`config.mk`:
```
export PLATFORM = asap7
export DESIGN_NAME = dmem_arbiter
export DESIGN_NICKNAME = d
export VERILOG_FILES = /design/src/rtl/dmem_arbiter.sv
export SDC_FILE = /design/constraint.sdc
export NUM_CORES = 1
export LEC_CHECK = 0
export BUFFER_PORTS_ARGS = -buffer_cell BUFx2_ASAP7_75t_R
export CAP_MARGIN = 5
export CORE_ASPECT_RATIO = 1.2
export CORE_MARGIN = 2.5
export CORE_UTILIZATION = 44
export CORNER = WC
export DETAILED_ROUTE_END_ITERATION = 10
export PLACE_DENSITY = 0.93
export SYNTH_ARGS = -nofsm -noshare
export SYNTH_HDL_FRONTEND = slang
export SYNTH_SLANG_ARGS = --single-unit
```
`constraint.sdc`:
```
# times in ps, capacitances in fF
create_clock -name clock -period 540 [get_ports clock]
set_clock_uncertainty 10 [all_clocks]
set_input_delay 108 -clock clock [delete_from_list [all_inputs] [get_ports clock]]
set_output_delay 108 -clock clock [all_outputs]
set_load 5 [all_outputs]
```
`src/rtl/dmem_arbiter.sv`:
```
// dmem_arbiter: shares the single data-memory port between the pipeline MEM
// stage (priority requester) and a secondary DMA master (loader/debug).
// A starvation counter forces a one-cycle DMA slot that stalls the pipeline.
module dmem_arbiter #(
    parameter int unsigned DATA_W       = 32,
    parameter int unsigned ADDR_W       = 32,
    parameter int unsigned STARVE_LIMIT = 4
) (
    input  logic              clock,
    input  logic              reset_n,
    input  logic              core_memread,
    input  logic              core_memwrite,
    input  logic [ADDR_W-1:0] core_addr,
    input  logic [DATA_W-1:0] core_wdata,
    output logic [DATA_W-1:0] core_rdata,
    output logic              core_stall,
    input  logic              dma_req,
    input  logic              dma_we,
    input  logic [ADDR_W-1:0] dma_addr,
    input  logic [DATA_W-1:0] dma_wdata,
    output logic              dma_gnt,
    output logic [DATA_W-1:0] dma_rdata,
    output logic              dma_rvalid,
    output logic              mem_memwrite,
    output logic              mem_memread,
    output logic [ADDR_W-1:0] mem_address,
    output logic [DATA_W-1:0] mem_write_data,
    input  logic [DATA_W-1:0] mem_read_data
);

    typedef enum logic {
        OWN_CORE  = 1'b0,
        FORCE_DMA = 1'b1
    } state_t;

    localparam logic [3:0] LAST_DENY = 4'(STARVE_LIMIT - 1);

    state_t     state, state_next;
    logic [3:0] starve_cnt;
    logic       core_active;

    assign core_active = core_memread | core_memwrite;
    assign core_rdata  = mem_read_data;

    // State register
    always_ff @(posedge clock or negedge reset_n) begin
        if (!reset_n) begin
            state <= OWN_CORE;
        end else begin
            state <= state_next;
        end
    end

    // Next-state, memory steering and grant/stall; strobes gated while in reset
    always_comb begin
        state_next     = OWN_CORE;
        core_stall     = 1'b0;
        dma_gnt        = 1'b0;
        mem_memread    = 1'b0;
        mem_memwrite   = 1'b0;
        mem_address    = core_addr;
        mem_write_data = core_wdata;
        unique case (state)
            OWN_CORE: begin
                if (core_active) begin
                    mem_memread  = core_memread;
                    mem_memwrite = core_memwrite;
                    if (dma_req && starve_cnt == LAST_DENY) begin
                        state_next = FORCE_DMA;
                    end
                end else if (dma_req) begin
                    dma_gnt        = 1'b1;
                    mem_memread    = ~dma_we;
                    mem_memwrite   = dma_we;
                    mem_address    = dma_addr;
                    mem_write_data = dma_wdata;
                end
            end
            FORCE_DMA: begin
                core_stall     = 1'b1;
                dma_gnt        = dma_req;
                mem_memread    = dma_req & ~dma_we;
                mem_memwrite   = dma_req & dma_we;
                mem_address    = dma_addr;
                mem_write_data = dma_wdata;
            end
            default: ;
        endcase
        if (!reset_n) begin
            core_stall   = 1'b0;
            dma_gnt      = 1'b0;
            mem_memread  = 1'b0;
            mem_memwrite = 1'b0;
        end
    end

    // Count consecutive denied DMA cycles; any grant or dropped request restarts it
    always_ff @(posedge clock or negedge reset_n) begin
        if (!reset_n) begin
            starve_cnt <= '0;
        end else if (dma_req && !dma_gnt) begin
            starve_cnt <= starve_cnt + 4'd1;
        end else begin
            starve_cnt <= '0;
        end
    end

    // Capture DMA read data at the edge ending a granted read
    always_ff @(posedge clock or negedge reset_n) begin
        if (!reset_n) begin
            dma_rdata  <= '0;
            dma_rvalid <= 1'b0;
        end else begin
            dma_rvalid <= dma_gnt & ~dma_we;
            if (dma_gnt && !dma_we) begin
                dma_rdata <= mem_read_data;
            end
        end
    end

endmodule
```
==> results of run 1 <==
## stage by stage
stage	total power [mW]	TNS [ps]	setup WS, ps
final	0.278	0	13.8
after floorplan	0.194	0	104
after global routing	0.288	0	0.188
after global placement	0.243	0	29.3
after CTS	0.280	-0.0460	-0.0460
after detailed placement	0.245	0	26.5
## metal layers
metal / vias to the layer above / global-route usage
M1: 1813 / -
M2: 2410 / 0.168
M4: 119 / 0.122
M5: 0 / 0.0523
M7: - / 0
M3: 540 / 0.166
M6: 0 / 0
## final cells by class
type                            count  area, µm²  area share
Tap cell                           80       2.33      0.0351
Multi-Input combinational cell    215       22.6       0.339
Tie cell                           38       1.66      0.0250
Inverter                           35       1.55      0.0233
Clock inverter                      1     0.0875     0.00132
Timing Repair Buffer              315       23.3       0.350
Clock buffer                        6      0.583     0.00878
Sequential cell                    38       14.4       0.217
## sequential cells by signal (all words and copies together), names as in the netlist
| name | flops |
|---|---|
| dma_rdata | 32 |
| starve_cnt | 4 |
| dma_rvalid | 1 |
| state | 1 |
## cell families after synthesis
kind of cell,after synthesis
AND/OR/NAND/NOR,49
other,1
AO/OA/AOI/OAI,164
flip-flops,38
XOR/XNOR,2
buffers and inverters,108
## report_power, final
group | switching (mW) | total [mW] | internal, mW
sequential | 0.00480 | 0.0817 | 0.0768
clock | 0.0198 | 0.0351 | 0.0152
combinational | 0.0933 | 0.162 | 0.0677
total | 0.118 | 0.278 | 0.160
## final timing paths
path | from | endpoint
max | state | dma_gnt
min | reset_n | dma_rdata[25]
max reg2reg | state | dma_rdata[13]
min reg2reg | dma_rdata[22] | dma_rdata[22]
max in group asynchronous | reset_n | state
min in group clock | dma_req | starve_cnt[1]
## cell usage in the layout, fill, tap and decap left out, drive strengths merged
master,count
AND2,1
AND3,4
AO21,64
TIEHI,38
OR3,1
NAND2,2
AO32,1
NOR3,1
NOR2,3
OA211,64
XOR2,2
AND4,1
BUF,321
OR2,3
OAI21,2
OA21,33
AND5,1
INV,36
DFFASRHQN,38
OR4,32
## what timing repair did
| action | in CTS | in global routing |
|---|---|---|
| cloned | 0 | 0 |
| endpoints found under the setup margin | 49 | 49 |
| setup buffers | 1 | 1 |
| gates resized for setup | 4 | 5 |
| hold buffers | 0 | 0 |
==> impl_metrics.csv, run 1 <==
group,metric,value,unit
final_layout,drive_gt1_frac,0.702,
worst_setup_path,cp_num_cells,5,
route,drtAntennaViolNets,0,
yosys,async_flop_share,1.00,
floorplan,start_util,0.455,
clock_network,worstSkewPairLatency,78,ps
worst_setup_path,cpPeakStageDelay,111,ps
pwr,powerDensity,4190,nW/µm²
worst_setup_path,cp-end-kind,"output port",
clock_network,htree_levels,2,
placement,routabilityCongestion,0.559,
final_layout,synthToLayoutAreaGrowth,48.3,%
clock_network,cts_root_buffer,"BUFx4",
sta,tightest_slew,178,ps
floorplan,die_w,14.2,µm
route,routed.top_layer,"M5",
yosys,synthAdderAreaFrac,0,
sta,worst_slew_margin_rel,0.443,
worst_setup_path,critPathBufInv,2,
route,drt-m2-wl,539,µm
worst_setup_path,required,422,ps
sta,drv_slew,0,
yosys,ys_types,25,
floorplan,io_pins,299,
yosys,synthFlopType,"DFFASRHQNx1",
grt,grt_use_total,0.101,
yosys,synth_top_area_frac,0.322,
floorplan,die_h,16.1,µm
grt,grt_max_degree,48,
final_layout,final_cells,728,
yosys,syn_area,44.8,µm²
route,vias,4882,
worst_setup_path,path_max_fanout,22,
sta,fin_crit,526,ps
yosys,post-synth-top-count-cell,"OA211x2",
yosys,yosys_warnings,1,
route,avgRoutedWirePerCell,2.82,µm
yosys,syn-instance-count,362,
final_layout,n_antenna_cell,0,
job,maxCapViolCount,0,
yosys,synth-simple-area-share,0.113,
sta,fin_hold_ws,25.5,ps
grt,overflow,0,
yosys,synth-xor-area-share,0.00716,
pwr,p_leak,676,nW
worst_setup_path,cp_cell_sequence,"BUFx4f, OA21x2, OR2x2, NOR2x1, BUFx2",
route,routed_via_density,6.71,
worst_setup_path,path_class,"reg -> out",
clock_network,clock_sinks,38,
sta,fmax,1.90,GHz
yosys,ys_top_cells_by_area,"DFFASRHQNx1 32%, OA211x2 17%, OA21x2 7.5%",
route,drc_errors,0,
placement,io_buffers,298,
pwr,vdd_drop_max,1.21,mV
placement,dp_cells,719,
clock_network,cts_buffer_depth,2,
sta,hold_violations,0,
floorplan,fp-row-count,40,
floorplan,die-area,228,µm²
worst_setup_path,cpLargestDelayFamily,"flip-flops",
final_layout,nNetsFinal,814,
yosys,ys_top_cells_by_count,"64 x OA211x2, 45 x BUFx2, 38 x DFFASRHQNx1",
worst_setup_path,cp.arrival,408,ps
final_layout,final_core_util,0.674,
worst_hold_path,hp-class,"in -> async",
placement,place_area,65.5,µm²
worst_setup_path,slowest_stage,"DFFASRHQNx1",
yosys,ys_ff_latch,38,
yosys,ys_seq_area_frac,0.322,
route,first_pass_iters,4,
clock_network,cts_tree,"built",
yosys,yosysTopAreaCell,"DFFASRHQNx1",
placement,dp_hpwl,1780,µm
grt,grt_pass1_vias,4570,
grt,grt_pass1_wl,2840,µm
yosys,synth_compound_area_frac,0.383,
sta,rsz0062_at_grt,"false",
worst_setup_path,reg2regPathDepth,6,
final_layout,fill_cells,492,
worst_setup_path,r2r_slack,65,ps
yosys,syn_avg_cell_area,0.124,µm²
route,wl,2060,µm
sta,finalCritPeriodShare,0.974,
route,drt-initial-drc-count,133,
clock_network,path_clk_slew,33,ps
route,route.m4.wl,568,µm
yosys,synth_comb_area_leader,"compound AO/OA/AOI/OAI gates",
run_status,outcome,"finished clean",
final_layout,finalInstanceArea,66.5,µm²
sta,setup_viol,0,
clock_network,cts_buffers,5,
floorplan,core,98.6,µm²
worst_setup_path,worstSetupStartpointType,"flop",
route,m3RoutedLength,774,µm
No activity file was read; power rests on OpenSTA's default activity.
==> run 2, diff against run 1 <==
--- a/config.mk
+++ b/config.mk
@@ -8,11 +8,11 @@
 export BUFFER_PORTS_ARGS = -buffer_cell BUFx2_ASAP7_75t_R
 export CAP_MARGIN = 5
 export CORE_ASPECT_RATIO = 1.2
-export CORE_MARGIN = 2.5
 export CORE_UTILIZATION = 44
 export CORNER = WC
 export DETAILED_ROUTE_END_ITERATION = 10
 export PLACE_DENSITY = 0.93
+export SKIP_CTS_REPAIR_TIMING = 1
 export SYNTH_ARGS = -nofsm -noshare
 export SYNTH_HDL_FRONTEND = slang
 export SYNTH_SLANG_ARGS = --single-unit
==> run 2 against run 1 <==
Count of clock-buffer cells in the layout rose by 1. Hold slack worse by 12 ps. First-iteration DRC count rose by 13%. Register-to-register slack improved by 37 ps. Fmax fell by 1.0%. Largest cell class unchanged. Highest routed layer unchanged.
==> impl_metrics.csv, run 2 (synthesis results as in run 1) <==
group,metric,value,unit
sta,hold_violations,0,
final_layout,regMostFlops,"dma_rdata",
final_layout,largest_reg_flops,32,
worst_setup_path,required,422,ps
pwr,p_switching,119,µW
floorplan,die-area,146,µm²
clock_network,cts_tree,"built",
final_layout,multi_input_area,22.6,µm²
route,route.m4.wl,352,µm
floorplan,die_h,13.1,µm
sta,finalCritPeriodShare,0.984,
run_status,outcome,"finished clean",
sta,setup_viol,0,
route,routed_via_density,6.97,
worst_setup_path,path_max_fanout,38,
placement,io_buffers,298,
pwr,powerDensity,4320,nW/µm²
grt,grt_pass1_wl,2340,µm
worst_hold_path,hp-class,"in -> async",
worst_setup_path,cp-end-kind,"output port",
sta,rsz0062_at_grt,"true",
sta,worst_slew_margin_rel,0.325,
route,avgRoutedWirePerCell,2.28,µm
floorplan,core,99.1,µm²
final_layout,synthToLayoutAreaGrowth,51.6,%
floorplan,io_pins,299,
pwr,comb_power_share,0.563,
clock_network,cts_buffer_depth,2,
route,drc_errors,0,
worst_setup_path,cp_cell_sequence,"BUFx10, OAI21x1, BUFx12, AO21x1, BUFx3",
route,wl,1650,µm
clock_network,path_clk_slew,34,ps
final_layout,fill_cells,483,
sta,tightest_slew,216,ps
placement,routabilityCongestion,0.566,
worst_setup_path,worstSetupStartpointType,"flop",
worst_setup_path,critPathLaunch,"state",
pwr,vdd_drop_max,1.39,mV
pwr,p_leak,723,nW
route,first_pass_iters,4,
worst_setup_path,slowest_stage,"DFFASRHQNx1",
route,routed.top_layer,"M5",
grt,grt_use_total,0.125,
worst_setup_path,r2r-start,"state",
clock_network,cts_root_buffer,"BUFx4",
final_layout,reg_top3,"dma_rdata: 32 flops, starve_cnt: 4 flops",
final_layout,seqCellArea,14.4,µm²
route,m3RoutedLength,744,µm
pwr,swShare,0.407,
route,drtAntennaViolNets,0,
final_layout,nNetsFinal,811,
final_layout,final_core_util,0.685,
job,maxCapViolCount,0,
route,drt-initial-drc-count,150,
final_layout,layout_commonest_cell,"BUFx2",
grt,grt_max_degree,65,
floorplan,start_util,0.452,
worst_setup_path,critPathBufInv,3,
clock_network,worstSkewPairLatency,80,ps
pwr,pwr-share-seq,0.279,
clock_network,clock_sinks,38,
worst_setup_path,cpPeakStageDelay,98,ps
final_layout,drive_gt1_frac,0.701,
clock_network,htree_levels,2,
grt,grt_pass1_vias,4676,
final_layout,n_antenna_cell,0,
sta,drv_slew,0,
pwr,p_int,173,µW
grt,overflow,0,
pwr,clockPowerShare,0.159,
route,drt-m2-wl,448,µm
sta,fin_crit,532,ps
clock_network,cts_buffers,5,
floorplan,fp-row-count,40,
sta,fmax,1.88,GHz
worst_setup_path,path_class,"reg -> out",
floorplan,die_w,11.2,µm
route,vias,5057,
worst_setup_path,cpLargestDelayFamily,"buffers and inverters",
sta,fin_tns_setup,0,ps
worst_setup_path,cp.arrival,414,ps
placement,dp_hpwl,1330,µm
final_layout,layout_common_cells,"243 x BUFx2, 64 x OA211x2, 57 x BUFx3",
==> run 2: changes by cell type in the layout (fill, tap and decap cells not counted), sizes merged <==
cell / previous run / this run
BUF: 321 / 319
==> run 2: final timing paths <==
path	cells past startpoint	slack (ps)	to
min in group clock	3	83	starve_cnt[2]
max in group asynchronous	2	346	dma_rdata[21]
min reg2reg	2	96	dma_rdata[27]
max	5	8	mem_address[6]
max reg2reg	5	101	dma_rdata[22]
min	1	14	state
==> run 2: worst reg2reg max path, stage by stage (launching register included) <==
cell and delay, ps:
DFFASRHQNx1 104, BUFx10 57, OA21x2 49, NOR3x2 23, BUFx2 98, OA21x2 71
==> run 2: power by group through the flow <==
stage          clock network [mW]  logic (mW)  registers (mW)
4_1_cts                    0.0468       0.160          0.0818
3_3_place_gp                    0       0.158          0.0829
2_1_floorplan                   0       0.111          0.0824
6_report                   0.0465       0.165          0.0817
3_5_place_dp                    0       0.159          0.0834
5_1_grt                    0.0489       0.170          0.0824
==> run 2: layer usage <==
layer	vias up	GRT usage
M7	-	0
M6	0	0
M5	0	0.0394
M4	135	0.0805
M3	614	0.247
M2	2500	0.248
M1	1808	-
==> run 2: metrics by stage <==
stage / std cells / hold WS, ps / power (mW) / instance area, µm² / setup slack [ps]
5_1_grt: 726 / 10.2 / 0.301 / 67.9 / -5.30
3_3_place_gp: 717 / 96.3 / 0.241 / 65.5 / 27.6
3_5_place_dp: 717 / 95.9 / 0.243 / 65.5 / 21.8
2_1_floorplan: 399 / 69.8 / 0.194 / 46.4 / 104
6_report: 726 / 13.9 / 0.293 / 67.9 / 8.39
4_1_cts: 725 / 12.8 / 0.288 / 66.4 / -15.2
==> run 2: layout make-up <==
type                       instances  area share
sequential                        38       0.212
tie                               38      0.0245
clock buffer                       7      0.0131
multi-input combinational        215       0.332
inverter                          35      0.0228
tap                               80      0.0343
timing repair buffer             312       0.360
clock inverter                     1     0.00129
